`config.mk`:
```
export PLATFORM = asap7
export DESIGN_NAME = rot_pipe_flat
export DESIGN_NICKNAME = d
export VERILOG_FILES = /design/src/rtl/rot_pipe_if.sv /design/src/rtl/rot_pipe.sv /design/src/flat_wrapper.sv
export SDC_FILE = /design/constraint.sdc
export NUM_CORES = 1
export LEC_CHECK = 0
export BUFFER_PORTS_ARGS = -buffer_cell BUFx2_ASAP7_75t_R
export CAP_MARGIN = 25
export CORE_MARGIN = 1
export CORE_UTILIZATION = 50
export CORNER = BC
export CTS_CLUSTER_DIAMETER = 5
export DETAILED_ROUTE_END_ITERATION = 8
export PLACE_DENSITY = 0.7
export SYNTH_ARGS = -nofsm -noshare
export SYNTH_HDL_FRONTEND = slang
export SYNTH_SLANG_ARGS = --single-unit
```
`constraint.sdc`:
```
# times in ps, capacitances in fF
create_clock -name clk -period 1140 [get_ports clk]
set_input_delay 0 -clock clk [delete_from_list [all_inputs] [get_ports clk]]
set_output_delay 0 -clock clk [all_outputs]
set_load 2 [all_outputs]
```
`src/rtl/rot_pipe_if.sv`:
```
// Stream bundle for rot_pipe: input word/amount/mode with
// valid/ready on the way in, result with valid/ready on the way out.
interface rot_pipe_if #(
  parameter int N      = 64,
  parameter int LOG2_N = 6
);
  logic              in_valid;
  logic              in_ready;
  logic [0:N-1]      in_data;
  logic [0:LOG2_N-1] in_amt;
  logic [1:0]        in_mode;
  logic              out_valid;
  logic              out_ready;
  logic [0:N-1]      out_data;

  modport master (
    output in_valid,
    output in_data,
    output in_amt,
    output in_mode,
    output out_ready,
    input  in_ready,
    input  out_valid,
    input  out_data
  );

  modport slave (
    input  in_valid,
    input  in_data,
    input  in_amt,
    input  in_mode,
    input  out_ready,
    output in_ready,
    output out_valid,
    output out_data
  );
endinterface

```
`src/rtl/rot_pipe.sv`:
```
// Pipelined log-stage rotator/shifter: LOG2_N mux stages split into
// register ranks of REG_EVERY stages, with a stall-all valid/ready pipe.
module rot_pipe #(
  parameter int N         = 64,
  parameter int LOG2_N    = 6,
  parameter int REG_EVERY = 2
) (
  input logic       clk,
  input logic       rst,
  rot_pipe_if.slave bus
);
  localparam int L = (LOG2_N + REG_EVERY - 1) / REG_EVERY;

  typedef logic [0:N-1]      word_t;
  typedef logic [0:LOG2_N-1] amt_t;

  word_t      data_q [L];
  word_t      data_d [L];
  amt_t       amt_q  [L];
  amt_t       amt_d  [L];
  logic [1:0] mode_q [L];
  logic [1:0] mode_d [L];
  logic       fill_q [L];
  logic       fill_d [L];
  logic       vld_q  [L];
  logic       vld_d  [L];
  logic       adv;

  function automatic word_t stage_f(
    input word_t      d,
    input int         s,
    input logic       en,
    input logic [1:0] mode,
    input logic       fill
  );
    word_t o;
    int    sh;
    int    idx;
    o  = d;
    sh = N >> (s + 1);
    if (en) begin
      for (int k = 0; k < N; k++) begin
        case (mode)
          2'b00: begin
            idx  = (k - sh + N) % N;
            o[k] = d[idx];
          end
          2'b01: begin
            idx  = (k + sh) % N;
            o[k] = d[idx];
          end
          default: begin
            // SHR fills with 0, SAR with the bit captured at acceptance
            idx  = (k - sh + N) % N;
            o[k] = (k >= sh) ? d[idx] : (mode[0] & fill);
          end
        endcase
      end
    end
    return o;
  endfunction

  assign adv = bus.out_ready | ~vld_q[L-1];

  always_comb begin
    word_t      sd;
    amt_t       sa;
    logic [1:0] sm;
    logic       sf;
    logic       sv;
    int         p;
    for (int r = 0; r < L; r++) begin
      p = (r == 0) ? 0 : r - 1;
      if (r == 0) begin
        sd = bus.in_data;
        sa = bus.in_amt;
        sm = bus.in_mode;
        sf = bus.in_data[0];
        sv = bus.in_valid;
      end else begin
        sd = data_q[p];
        sa = amt_q[p];
        sm = mode_q[p];
        sf = fill_q[p];
        sv = vld_q[p];
      end
      for (int s = 0; s < LOG2_N; s++) begin
        if (s / REG_EVERY == r) begin
          sd = stage_f(sd, s, sa[s], sm, sf);
        end
      end
      data_d[r] = data_q[r];
      amt_d[r]  = amt_q[r];
      mode_d[r] = mode_q[r];
      fill_d[r] = fill_q[r];
      vld_d[r]  = vld_q[r];
      if (adv) begin
        data_d[r] = sd;
        amt_d[r]  = sa;
        mode_d[r] = sm;
        fill_d[r] = sf;
        vld_d[r]  = sv;
      end
    end
  end

  always_ff @(posedge clk or posedge rst) begin
    if (rst) begin
      for (int r = 0; r < L; r++) begin
        data_q[r] <= '0;
        amt_q[r]  <= '0;
        mode_q[r] <= '0;
        fill_q[r] <= 1'b0;
        vld_q[r]  <= 1'b0;
      end
    end else begin
      for (int r = 0; r < L; r++) begin
        data_q[r] <= data_d[r];
        amt_q[r]  <= amt_d[r];
        mode_q[r] <= mode_d[r];
        fill_q[r] <= fill_d[r];
        vld_q[r]  <= vld_d[r];
      end
    end
  end

  assign bus.in_ready  = adv;
  assign bus.out_valid = vld_q[L-1];
  assign bus.out_data  = data_q[L-1];
endmodule

```
`src/flat_wrapper.sv`:
```
// flat-port wrapper written by rule: the top's interface ports become plain ports
module rot_pipe_flat 
#(
  parameter int N         = 64,
  parameter int LOG2_N    = 6,
  parameter int REG_EVERY = 2
)
  (clk, rst, bus_in_valid, bus_in_data, bus_in_amt, bus_in_mode, bus_out_ready, bus_in_ready, bus_out_valid, bus_out_data);
  rot_pipe_if #(.N(N), .LOG2_N(LOG2_N)) bus_i ();
  input logic clk;
  input logic rst;
  input wire logic [$bits(bus_i.in_valid)-1:0] bus_in_valid;
  input wire logic [$bits(bus_i.in_data)-1:0] bus_in_data;
  input wire logic [$bits(bus_i.in_amt)-1:0] bus_in_amt;
  input wire logic [$bits(bus_i.in_mode)-1:0] bus_in_mode;
  input wire logic [$bits(bus_i.out_ready)-1:0] bus_out_ready;
  output wire logic [$bits(bus_i.in_ready)-1:0] bus_in_ready;
  output wire logic [$bits(bus_i.out_valid)-1:0] bus_out_valid;
  output wire logic [$bits(bus_i.out_data)-1:0] bus_out_data;
  assign bus_i.in_valid = bus_in_valid;
  assign bus_i.in_data = bus_in_data;
  assign bus_i.in_amt = bus_in_amt;
  assign bus_i.in_mode = bus_in_mode;
  assign bus_i.out_ready = bus_out_ready;
  assign bus_in_ready = bus_i.in_ready;
  assign bus_out_valid = bus_i.out_valid;
  assign bus_out_data = bus_i.out_data;
  rot_pipe #(.N(N), .LOG2_N(LOG2_N), .REG_EVERY(REG_EVERY)) u_core (.clk(clk), .rst(rst), .bus(bus_i));
endmodule
```
== Word level (Yosys, flattened, before mapping) ==
Index checks and enable logic that the tools add are counted.
W data, S select, Z words.
Storage, ports and cells
  output and inout bits: 66
  bits of input ports: 76
  bits in registers: 207
  logic and storage cells: 382
Cells by class
  multiplexer cells: 358
  equality and inequality tests: 3
  reductions and logical operators: 4
  bitwise gates (word level): 5
Operators with widths (number)
  $mux W64: 6
  $mux W1: 321
  $pmux W1 S2: 31
  $eq A2 B1 Y1 const B: 3
  $logic_not A2 Y1: 3
  $and A1 B1 Y1: 3
  $reduce_or A2 Y1: 1
  $not A1 Y1: 1
  $or A1 B1 Y1: 1

== Depth between registers and ports, before layout ==
Gate-level depths: netlist of the first run.
  word-level depth: 6
  gate-level depth with buffers: 9
  gate-level depth less buffers: 6

== Worst setup path after synthesis of the first run ==
Ideal clock, no wire load.
  kind: register to register
  start point: reg u_core.mode_q[4] in the netlist's numbering
  end point: reg u_core.data_q[125] in the netlist's numbering
  path buffers: 2
  clock period less this slack: 188.2 ps
  setup slack: 951.8 ps
  required time: 1125.0 ps
  library setup time: 15.0 ps
  arrival: 173.1 ps
  stages on the path, launching flop included: 7
  path through: DFFASRHQNx1 -> BUFx3 -> BUFx2 -> OR2x2 -> AO21x1 -> AO32x1 -> AOI21x1
Between the ends
  cells in the longest elaborated chain, start to end: 5
  elaborated cells on any way between the ends: 9
  those cells by class: eq/ne: 1; mux: 6; bitwise: 1; reduce/logical: 1
RTL lines
  from (decl): line rot_pipe.sv:21  | logic [1:0] mode_q [L];
  from (signal, indexed assignment): line rot_pipe.sv:120  | mode_q[r] <= mode_d[r];
  $eq A2 B1 Y1 (tied with other cells)
  $pmux W1 S2 / $mux W1 (equally long branches): line rot_pipe.sv:43  | case (mode)
  $mux W64: line rot_pipe.sv:41  | if (en) begin
  $pmux W1 S2: line rot_pipe.sv:43
  $mux W64 *: line rot_pipe.sv:41
  to (signal, indexed assignment): line rot_pipe.sv:118  | data_q[r] <= data_d[r];
  to (decl): line rot_pipe.sv:17  | word_t data_q [L];
Mark *: on every way between the ends. The rest lies on a longest branch, timed or not.
A chain may end at the register's enable or synchronous reset.

== Worst setup path in the final report of the first run ==
  start point: reg u_core.vld_q, in the netlist u_core.bus.out_valid
  end point: reg u_core.data_q[143] in the netlist's numbering
Between the ends
  cells in the longest elaborated chain, start to end: 2
RTL lines
  from (decl): line rot_pipe.sv:25  | logic vld_q [L];
  from (signal, indexed assignment): line rot_pipe.sv:122  | vld_q[r] <= vld_d[r];
  $not A1 Y1: line rot_pipe.sv:63  | assign adv = bus.out_ready | ~vld_q[L-1];
  $or A1 B1 Y1: line rot_pipe.sv:63
Every way passes these cells.

==> Implementation_results.wiki, run 1 <==
{| class="wikitable"
! Metric !! Value
|-
| Fraction of layout instances using a drive strength above 1 || 0.442
|-
| Basic-gate share of the synthesized area counting and, or, nand and nor cells || 0.202
|-
| Final cell count without fillers || 2,886
|-
| Setup repair after global routing missed its margin || false
|-
| Endpoints failing setup || 0
|-
| Cell area after synthesis || between 200 and 300 um^2
|-
| Leakage power || 174 nW
|-
| Gate count of the mapped netlist || 2,279
|-
| Initial core utilization || 0.506
|-
| Pwr dens || 7200 mW/mm^2
|-
| Post-synth top area share || 0.279
|-
| Finished Core Util || 0.583
|-
| Parity-gate share of the synthesized area counting xor and xnor cells || 0.00119
|-
| Register cell area after layout || 78.5 um^2
|-
| Total of cells resized after clock tree synthesis || 0
|-
| Number of distinct library cell variants in the gate-level netlist after synthesis || 42
|-
| Primary flip-flop cell chosen by synthesis mapping || DFFASRHQNx1
|-
| Residual overflow from global routing || 0
|-
| Total number of yosys warnings || 1
|-
| Most numerous cell types in the synthesized netlist || BUFx2, OA21x2, AO21x1
|-
| Global-route total usage across every layer || 0.147
|-
| Buffer count from post-CTS setup fixing || 0
|-
| Max-Cap Viols || 0
|-
| Via count of the routed design || 25.4k
|-
| DRT iter0 DRCs || 751
|-
| First-pass GRT wire length || 12.5 mm
|-
| Maximum buffer depth of the clock tree || 3
|-
| P&R area growth vs syn || 15.2%
|-
| I/O pin count || approximately 140
|-
| Final hold violations || 0
|-
| CP Data Arrival Time || between 400 and 500 ps
|-
| Adder and majority cell fraction of the synthesized area || 0
|-
| Number of antenna diodes || 0
|-
| Setup TNS || 0 ps
|-
| Setup crit end kind || flip-flop
|-
| Startpoint types || flip-flop
|-
| Final Max Slew Viols || 0
|-
| Post-detailed-route DRC marker count || 0
|-
| Category of the most critical setup path || flip-flop to flip-flop
|-
| Clock Latency Late Sink || approximately 71 ps
|-
| Largest net degree at the start of global routing || 106
|-
| Height of the die || around 26 um
|-
| Clock sinks || 207
|-
| Remaining antenna violation count after routing || 0
|-
| Total die area || between 600 and 700 um^2
|-
| Worst slack at placement || between 700 and 800 ps
|-
| Peak clock frequency supported by timing || 2430 MHz
|-
| Number of iterations in the first detailed-routing pass || 6
|-
| Filler cell count in the final layout || 2,872
|-
| Share of synthesized registers carrying an async set or reset || 1.00
|-
| Row count || 87
|-
| Clock buffers created by TritonCTS || 39
|-
| Relative slew margins || 0.189
|-
| Final period util || 0.361
|-
| Synth top area cells || DFFASRHQNx1, OA21x2, BUFx2
|-
| Sequential area share after synthesis || 0.279
|-
| Net total in the final layout || between 2k and 3k
|-
| Register bit count reported by yosys || 207
|-
| Clock Pin Slew Worst Setup and Hold Paths || 9 ps
|-
| Setup clock skew after layout || 6.46 ps
|-
| Wire length per cell || 2.92 um
|-
| Detailed-route vias per instance || 8.81
|-
| Routability-driven placement congestion ratio || 0.628
|-
| Worst min-delay path class || input port to flip-flop
|-
| Vias in the first global route || 21.8k
|-
| Worst path setup slack after routing || 729 ps
|-
| Cell count after placement || 2,508
|-
| Htree depth || 2
|-
| Worst IR Drop VDD || a little over 0.002 V
|-
| Biggest fanout along the worst timing path || about 110
|-
| Port Buffer Count || 141
|-
| Detailed placer's ending HPWL || 5.57 mm
|-
| Outcome || finished, final reports clean
|-
| Core ar. || 556 um^2
|-
| Overall die width || 25.7 um
|-
| Largest family of logic cells by synthesized area || compound AO/OA/AOI/OAI gates
|-
| Cell type contributing the most total cell area after synthesis || DFFASRHQNx1
|-
| CTS root buf || BUFx8
|-
| Mean instance size in the synthesized netlist || 0.123 um^2
|-
| Most frequent cell after synthesis || BUFx2
|-
| Data required time at the worst endpoint || 1194 ps
|-
| Wire length after detailed routing || 8.43 mm
|-
| Multi-input gate area || 172 um^2
|-
| Slew at the pin closest to its max-slew limit || 259 ps
|-
| Post-synthesis compound-gate area fraction || 0.408
|-
| CTS tree || done
|-
| Final worst path period need || 411 ps
|}
[worst paths after layout]
check                                     start                      to  slack (ps)  cells past startpoint
max                        u_core.bus.out_valid      u_core.data_q[143]         729                      8
max reg2reg                u_core.bus.out_valid      u_core.data_q[143]         729                      8
max in group asynchronous                   rst  u_core.bus.out_data[7]        1004                      9
min                              bus_in_data[6]      u_core.data_q[182]           3                      6
min reg2reg                     u_core.vld_q[2]         u_core.vld_q[1]          39                      1
min in group asynchronous                   rst      u_core.data_q[132]           8                      8
[layer usage]
metal | vias to the layer above | wire length (um) | global-route usage
M1 | 8890 | - | -
M2 | 13456 | 2780 | 0.346
M3 | 2770 | 4060 | 0.295
M4 | 290 | 1240 | 0.0369
M5 | 6 | 347 | 0.0405
M6 | 2 | 2 | 0.0000938
M7 | - | 1 | 0.0000839
[critical path, stage by stage (launching register included)]
cell,delay [ps]
DFFASRHQNx1,64
NOR2x2,25
BUFx3,54
BUFx6f,53
OR2x2,57
OAI22x1,14
BUFx2,19
AO21x1,11
BUFx2,13
[registers in the layout (all words and copies together) (netlist names)]
name and cells:
u_core.amt_q 6, u_core.bus.out_valid 1, u_core.data_q 128, u_core.fill_q 2, u_core.mode_q 4, u_core.vld_q 2, u_core.bus.out_data 64
[power breakdown]
| part | total (W) | switching (W) | internal [W] | leakage (nW) |
|---|---|---|---|---|
| registers | 0.000615 | 0.000182 | 0.000434 | 24.6 |
| logic | 0.00117 | 0.000576 | 0.000594 | 134 |
| clock network | 0.000545 | 0.000171 | 0.000373 | 16.0 |
[kinds of logic after synthesis]
kind of cell           after synthesis
AO/OA/AOI/OAI                      971
flip-flops                         207
XOR/XNOR                             2
AND/OR/NAND/NOR                    629
buffers and inverters              469
other                                1
[cells in the final DEF, fill, tap and decap left out, types with 9 or more instances in the layout]
cell	instances
AO21x1	209
DFFASRHQNx1	207
AND3x1	116
OA22x2	47
NAND2x1	119
BUFx3	17
BUFx2	448
OAI22x1	14
OR2x2	21
AO32x1	27
AOI21x1	63
AOI221x1	23
OA211x2	151
AND4x1	35
INVx1	147
AND2x2	179
TIEHIx1	207
AOI22x1	9
AO221x1	86
OR4x1	10
NOR2x1	14
OR3x1	119
AOI211x1	66
BUFx16f	38
OAI21x1	32
OA21x2	230
[area by class of cell]
type | instances | area share
multi-input cells | 1602 | 0.531
flip-flops and latches | 207 | 0.242
repair buffers | 468 | 0.109
clock buffers | 53 | 0.0457
tie cells | 207 | 0.0280
inverters | 157 | 0.0218
well taps | 174 | 0.0157
clock inverters | 18 | 0.00721
[timing repair]
item,4_1_cts,5_1_grt
endpoints found under the hold margin,166,0
setup endpoints to repair,0,0
hold buffers,305,0
[per-stage QoR]
stage                     power (W)  hold WS [ps]  cell area, um^2
after floorplan             0.00159          2.92              290
after global placement      0.00170          15.3              284
after detailed placement    0.00171          15.3              284
after CTS                   0.00230         0.457              323
after global routing        0.00238          1.42              324
final                       0.00233          2.74              324
Power figures use the tool's default switching activity.
==> inputs of run 2 (changes only) <==
--- a/config.mk
+++ b/config.mk
@@ -12,7 +12,7 @@
 export CORNER = BC
 export CTS_CLUSTER_DIAMETER = 5
 export DETAILED_ROUTE_END_ITERATION = 8
-export PLACE_DENSITY = 0.7
+export PLACE_DENSITY = 0.72
 export SYNTH_ARGS = -nofsm -noshare
 export SYNTH_HDL_FRONTEND = slang
 export SYNTH_SLANG_ARGS = --single-unit
==> constraint.sdc (replaced) <==
# times in ps, capacitances in fF
create_clock -name clk -period 360 [get_ports clk]
set_input_delay 0 -clock clk [delete_from_list [all_inputs] [get_ports clk]]
set_output_delay 0 -clock clk [all_outputs]
set_load 2 [all_outputs]
==> run 2 against run 1 <==
Effect of this change:
- the flow now finishes with violations (negative hold slack)
- global-route usage down 0.055 points
- final cell count increased by 0.62%
- combinational power grew to 3.1 times the previous value
- die area is the same
- critical path type unchanged
==> Implementation_results.wiki, run 2 (synthesized netlist as in run 1, its figures left out) <==
{| class="wikitable"
! Metric !! Value
|-
| FF-to-FF End || u_core.data_q[143]
|-
| Net total in the final layout || 2,778 (+0.73%)
|-
| Switch share || 0.404 (+0.00541)
|-
| DRT iter0 DRCs || 918 (+22%)
|-
| Max-Cap Viols || 0 (unchanged)
|-
| Outcome || finished, violations left
|-
| Category of the most critical setup path || flip-flop to flip-flop
|-
| Peak clock frequency supported by timing || 3070 MHz (+26%)
|-
| Row count || 87 (unchanged)
|-
| Sum of M4 wire segment lengths after detailed routing || 1.22 mm (-1.1%)
|-
| Htree depth || 2 (unchanged)
|-
| P&R area growth vs syn || 15.6%
|-
| I/O pin count || 142 (unchanged)
|-
| Fraction of layout instances using a drive strength above 1 || 0.445 (+0.00368)
|-
| CTS tree || done
|-
| Residual overflow from global routing || 0 (unchanged)
|-
| Finished Core Util || 0.585 (+0.00228)
|-
| Final worst path period need || 326 ps (-85.9 ps)
|-
| Slew at the pin closest to its max-slew limit || 236 ps (-23.7 ps)
|-
| Final hold violations || 1 (+1)
|-
| Setup crit end kind || flip-flop
|-
| Height of the die || 25.7 um (unchanged)
|-
| Detailed-route vias per instance || 8.72 (-1.0%)
|-
| Setup TNS || 0 ps (unchanged)
|-
| Worst hold slack across all endpoints || -2.41 ps (-5.15 ps)
|-
| Wire length after detailed routing || 8.33 mm (-1.2%)
|-
| Clock group share of total power || 0.229 (-0.005)
|-
| Buffer count from post-CTS setup fixing || 0 (unchanged)
|-
| Failing checks || negative hold slack
|-
| Total M3 wirelength after detailed routing || 4.04 mm (-0.62%)
|-
| Overall power consumption || 0.00729 W (+210%)
|-
| Biggest fanout along the worst timing path || 121 (+15%)
|-
| Depth of the most critical reg-to-reg path || 7 (-1)
|-
| Worst IR Drop VDD || 0.00690 V (+240%)
|-
| Routability-driven placement congestion ratio || 0.637 (+1.5%)
|-
| Number of flip-flops in the largest register || 128 (unchanged)
|-
| CP endpoint || u_core.data_q[143]
|-
| Largest net degree at the start of global routing || 122 (+15%)
|-
| Filler cell count in the final layout || 2,849 (-0.80%)
|-
| Startpoint types || flip-flop
|-
| Commonest non-fill, non-tap cell in the layout || BUFx2
|-
| Overall die width || 25.7 um (unchanged)
|-
| First-pass GRT wire length || 12.5 mm (+0.41%)
|-
| Final Max Slew Viols || 0 (unchanged)
|-
| Endpoints failing setup || 0 (unchanged)
|-
| Detailed placer's ending HPWL || 5.76 mm (+3.5%)
|-
| Most frequent cells in the layout || BUFx2, OA21x2, AO21x1
|-
| Core ar. || 556 um^2 (unchanged)
|-
| Wire length per cell || 2.87 um (-1.8%)
|-
| Total of cells resized after clock tree synthesis || 0 (unchanged)
|-
| Worst min-delay path class || input port to asynchronous set/reset pin
|-
| Routed M2 length || 2.77 mm (-0.18%)
|-
| Maximum buffer depth of the clock tree || 3 (unchanged)
|-
| Combinational cell fraction of total power || 0.504 (+0.002)
|-
| CP Data Arrival Time || 380 ps (-86 ps)
|-
| Register cell area after layout || 78.5 um^2 (unchanged)
|-
| Source of the critical timing path || u_core.bus.out_valid
|-
| Seq pwr share || 0.267 (+0.003)
|-
| Number of antenna diodes || 0 (unchanged)
|-
| Number of iterations in the first detailed-routing pass || 4 (-2)
|-
| Leakage power || 175 nW (+0.45%)
|-
| Vias in the first global route || 22.2k (+2.2%)
|-
| Post-detailed-route DRC marker count || 0 (unchanged)
|-
| Clock Latency Late Sink || 72 ps (about the same)
|-
| CTS root buf || BUFx8
|-
| Data required time at the worst endpoint || 414 ps (-780 ps)
|-
| Hold-fix buffers at CTS || 307 (+0.66%)
|-
| Net switching power of the design || 0.00294 W (+220%)
|-
| Pwr dens || 22,400 mW/mm^2 (+210%)
|-
| Slack of the worst reg-to-reg path || 34 ps (-694 ps)
|-
| Clock sinks || 207 (unchanged)
|-
| Final period util || 0.904 (+0.543)
|-
| Relative slew margins || 0.263 (+0.0740)
|-
| Largest register by flop count || u_core.data_q
|-
| Total die area || 661 um^2 (unchanged)
|-
| Remaining antenna violation count after routing || 0 (unchanged)
|-
| Clock Pin Slew Worst Setup and Hold Paths || 9 ps (about the same)
|-
| Setup repair after global routing missed its margin || false
|-
| Port Buffer Count || 141 (unchanged)
|-
| Setup clock skew after layout || 6.88 ps (+0.419 ps)
|-
| Via count of the routed design || 25.3k (-0.40%)
|-
| Global-route total usage across every layer || 0.147 (-0.000547)
|-
| Multi-input gate area || 172 um^2 (unchanged)
|-
| Initial core utilization || 0.506 (unchanged)
|-
| Internal power component || 0.00434 W (+210%)
|-
| Reg-to-Reg Start || u_core.bus.out_valid
|-
| Clock buffers created by TritonCTS || 38 (-2.6%)
|}
[run 2: layout make-up]
class / count / share of cell area
inverter: 157 / 0.0218
tap: 174 / 0.0156
clock buffer: 49 / 0.0429
tie: 207 / 0.0279
multi-input combinational: 1602 / 0.529
sequential: 207 / 0.241
clock inverter: 19 / 0.00843
timing repair buffer: 489 / 0.113
[run 2: metal layers]
layer | track usage | up-vias | share of wire
M1 | - | 8928 | -
M4 | 0.0508 | 290 | 0.15
M6 | 0.00122 | 0 | 0.0014
M2 | 0.337 | 13620 | 0.33
M5 | 0.0313 | 12 | 0.034
M3 | 0.296 | 2462 | 0.48
M7 | 0 | - | 0
[run 2: power by group through the flow]
stage	clock network (W)	registers (W)	logic, W
finish	0.00167	0.00195	0.00367
CTS	0.00167	0.00193	0.00362
floorplan	0	0.00171	0.00332
detailed placement	0	0.00194	0.00348
global route	0.00171	0.00196	0.00380
global placement	0	0.00193	0.00345
[run 2: per-stage QoR]
stage / cell area [um^2] / hold WS, ps / std cells / worst slack [ps]
global placement: 286 / 16.1 / 2529 / 82.6
floorplan: 290 / 2.92 / 2485 / 169
global route: 325 / 1.40 / 2904 / 48.3
detailed placement: 286 / 15.8 / 2529 / 78.6
finish: 325 / -2.41 / 2904 / 34.5
CTS: 325 / 0.114 / 2904 / 62.5
[run 2: how the worst min path moves through the flow]
stage,start,end,slack (ps),depth (start not counted)
final,rst,u_core.data_q[69],-2,7
after global routing,rst,u_core.data_q[69],1,7
after CTS,bus_in_amt[4],u_core.data_q[182],0.1,4
after detailed placement,bus_in_amt[3],u_core.amt_q[15],16,2
after global placement,bus_in_amt[3],u_core.amt_q[15],16,2
after floorplan,bus_in_amt[2],u_core.amt_q[14],3,1
[run 2: worst max-delay path, cell delays in order (launching register included)]
cell and delay, ps:
DFFASRHQNx1 65, NOR2x2 27, BUFx6f 36, OR2x2 59, OAI22x1 14, BUFx2 16, AO21x1 10, BUFx2 12
==> inputs of run 3 (changes only) <==
--- a/config.mk
+++ b/config.mk
@@ -12,6 +12,7 @@
 export CORNER = BC
 export CTS_CLUSTER_DIAMETER = 5
 export DETAILED_ROUTE_END_ITERATION = 8
+export GPL_TIMING_DRIVEN = 0
 export PLACE_DENSITY = 0.72
 export SYNTH_ARGS = -nofsm -noshare
 export SYNTH_HDL_FRONTEND = slang
==> run 3 against run 2 <==
Effect of this change:
- the flow now finishes without violations
- power up 2.4%
- register-to-register slack gained 61 ps
- wire length is 21% higher
- worst hold slack better by 4.6 ps
- worst setup slack better by 28 ps
==> Implementation_results.wiki, run 3 (synthesized netlist as in run 1, its figures left out) <==
{| class="wikitable"
! Metric !! Value
|-
| Data required time at the worst endpoint || 360 ps (-54 ps)
|-
| Setup TNS || 0 ps (unchanged)
|-
| M2 track utilization from global routing || 0.355 (+0.0176)
|-
| DRT iter0 DRCs || 672 (-27%)
|-
| Cell count after placement || 2,799 (+11%)
|-
| Post-detailed-route DRC marker count || 0 (unchanged)
|-
| Height of the die || 25.7 um (unchanged)
|-
| Commonest non-fill, non-tap cell in the layout || BUFx2
|-
| I/O pin count || 142 (unchanged)
|-
| P&R area growth vs syn || 23.3%
|-
| CTS tree || done
|-
| Fraction of layout instances using a drive strength above 1 || 0.500 (+0.0551)
|-
| Filler cell count in the final layout || 2,911 (+2.2%)
|-
| Global routing M3 resource utilization || 0.384 (+0.0885)
|-
| Clock sinks || 207 (unchanged)
|-
| Largest register by flop count || u_core.data_q
|-
| Vias in the first global route || 24.2k (+9.0%)
|-
| Overall die width || 25.7 um (unchanged)
|-
| Core ar. || 556 um^2 (unchanged)
|-
| Final worst path period need || 297 ps (-28.2 ps)
|-
| Residual overflow from global routing || 0 (unchanged)
|-
| Wire length per cell || 3.15 um (+9.8%)
|-
| Total die area || 661 um^2 (unchanged)
|-
| Remaining antenna violation count after routing || 0 (unchanged)
|-
| Global-route total usage across every layer || 0.176 (+0.0299)
|-
| Total of cells resized after clock tree synthesis || 0 (unchanged)
|-
| Hold-fix buffers at CTS || 354 (+15%)
|-
| Net total in the final layout || 3,087 (+11%)
|-
| Final period util || 0.826 (-0.0782)
|-
| Port Buffer Count || 138 (-2.1%)
|-
| Detailed-route vias per instance || 8.65 (-0.71%)
|-
| Via count of the routed design || 27.8k (+9.7%)
|-
| Worst min-delay path class || input port to flip-flop
|-
| Pwr dens || 21,500 mW/mm^2 (-3.9%)
|-
| Slack of the worst reg-to-reg path || 96 ps (+61 ps)
|-
| Setup clock skew after layout || 10.9 ps (+4.03 ps)
|-
| Clock Pin Slew Worst Setup and Hold Paths || 10 ps (about the same)
|-
| Endpoints failing setup || 0 (unchanged)
|-
| Outcome || finished, final reports clean
|-
| Relative slew margins || 0.285 (+0.0215)
|-
| Gr busiest metal || M3
|-
| CP Data Arrival Time || 297 ps (-82 ps)
|-
| Worst IR Drop VDD || 0.00593 V (-14%)
|-
| Buffer count from post-CTS setup fixing || 0 (unchanged)
|-
| Clock buffers created by TritonCTS || 30 (-21%)
|-
| Startpoint types || flip-flop
|-
| Wire length after detailed routing || 10.1 mm (+21%)
|-
| Peak clock frequency supported by timing || 3360 MHz (+9.5%)
|-
| Final hold violations || 0 (-1)
|-
| Largest net degree at the start of global routing || 77 (-37%)
|-
| Slew at the pin closest to its max-slew limit || 229 ps (-6.87 ps)
|-
| Maximum buffer depth of the clock tree || 3 (unchanged)
|-
| Category of the most critical setup path || flip-flop to primary output
|-
| Detailed placer's ending HPWL || 7.89 mm (+37%)
|-
| GRT M4 Usage || 0.0481 (-0.00266)
|-
| Clock Latency Late Sink || 81 ps (+8 ps)
|-
| Most frequent cells in the layout || BUFx2, OA21x2, AO21x1
|-
| Number of antenna diodes || 0 (unchanged)
|-
| Setup repair after global routing missed its margin || false
|-
| Leakage power || 187 nW (+6.7%)
|-
| CTS root buf || BUFx8
|-
| Number of iterations in the first detailed-routing pass || 4 (unchanged)
|-
| Setup crit end kind || primary output
|-
| Row count || 87 (unchanged)
|-
| Initial core utilization || 0.506 (unchanged)
|-
| Biggest fanout along the worst timing path || 10 (-92%)
|-
| Max-Cap Viols || 0 (unchanged)
|-
| First-pass GRT wire length || 14.4 mm (+15%)
|-
| Final Max Slew Viols || 0 (unchanged)
|-
| Htree depth || 1 (-1)
|-
| Number of flip-flops in the largest register || 128 (unchanged)
|-
| Routability-driven placement congestion ratio || 0.699 (+9.7%)
|-
| Final cell count without fillers || 3,209 (+11%)
|}
run 3: changes by cell type in the layout (fill, tap and decap cells not counted), moves of 4 or more:
cell     delta
INVx5       -4
BUFx2     +317
BUFx12      -5
BUFx16f     -4
run 3: path summary, 6_finish.rpt:
check | start | to | cells after the start
worst max-delay path | u_core.bus.out_valid | bus_in_ready | 7
worst min-delay path | bus_in_data[53] | u_core.data_q[165] | 6
worst max register to register | u_core.bus.out_valid | u_core.data_q[137] | 10
worst min register to register | u_core.vld_q[1] | u_core.bus.out_valid | 1
max in group asynchronous | rst | u_core.bus.out_data[46] | 8
min in group asynchronous | rst | u_core.data_q[163] | 8
run 3: report_power, final:
part / leakage (nW) / internal [W] / switching, W
combinational: 150 / 0.00208 / 0.00215
sequential: 24.6 / 0.00137 / 0.000475
clock: 12.3 / 0.000880 / 0.000505
run 3: critical path, stage by stage (launching register included):
cell and delay [ps]:
DFFASRHQNx1 42, BUFx6f 16, NOR2x2 21, INVx2 17
BUFx6f 20, BUFx3 24, BUFx2 37, BUFx2 23
run 3: per-stage QoR:
stage	total power (W)	cell area [um^2]	hold WS [ps]	setup WS [ps]	utilization
after floorplan	0.00503	290	2.92	169	-
after detailed placement	0.00582	306	15.4	122	0.551
after CTS	0.00736	347	0.0395	65.1	0.624
final	0.00746	347	2.18	62.6	0.624
after global placement	0.00579	305	15.1	76.7	0.549
after global routing	0.00762	347	2.77	57.6	0.624
run 3: cell type report:
type / count / area [um^2] / area share
Tie cell: 207 / 9.05 / 0.0261
Tap cell: 174 / 5.07 / 0.0146
Buffer: 312 / 23.8 / 0.0686
Multi-Input combinational cell: 1602 / 172 / 0.496
Timing Repair Buffer: 494 / 36.5 / 0.105
Sequential cell: 207 / 78.5 / 0.226
Clock inverter: 19 / 4.32 / 0.0125
Clock buffer: 37 / 10.6 / 0.0305
Inverter: 157 / 7.06 / 0.0204
run 3: per-layer routing:
| metal | up-vias | wire length, um |
|---|---|---|
| M3 | 2942 | 5120 |
| M4 | 519 | 1420 |
| M2 | 14745 | 2900 |
| M5 | 18 | 644 |
| M6 | 6 | 14 |
| M1 | 9543 | - |
| M7 | - | 14 |
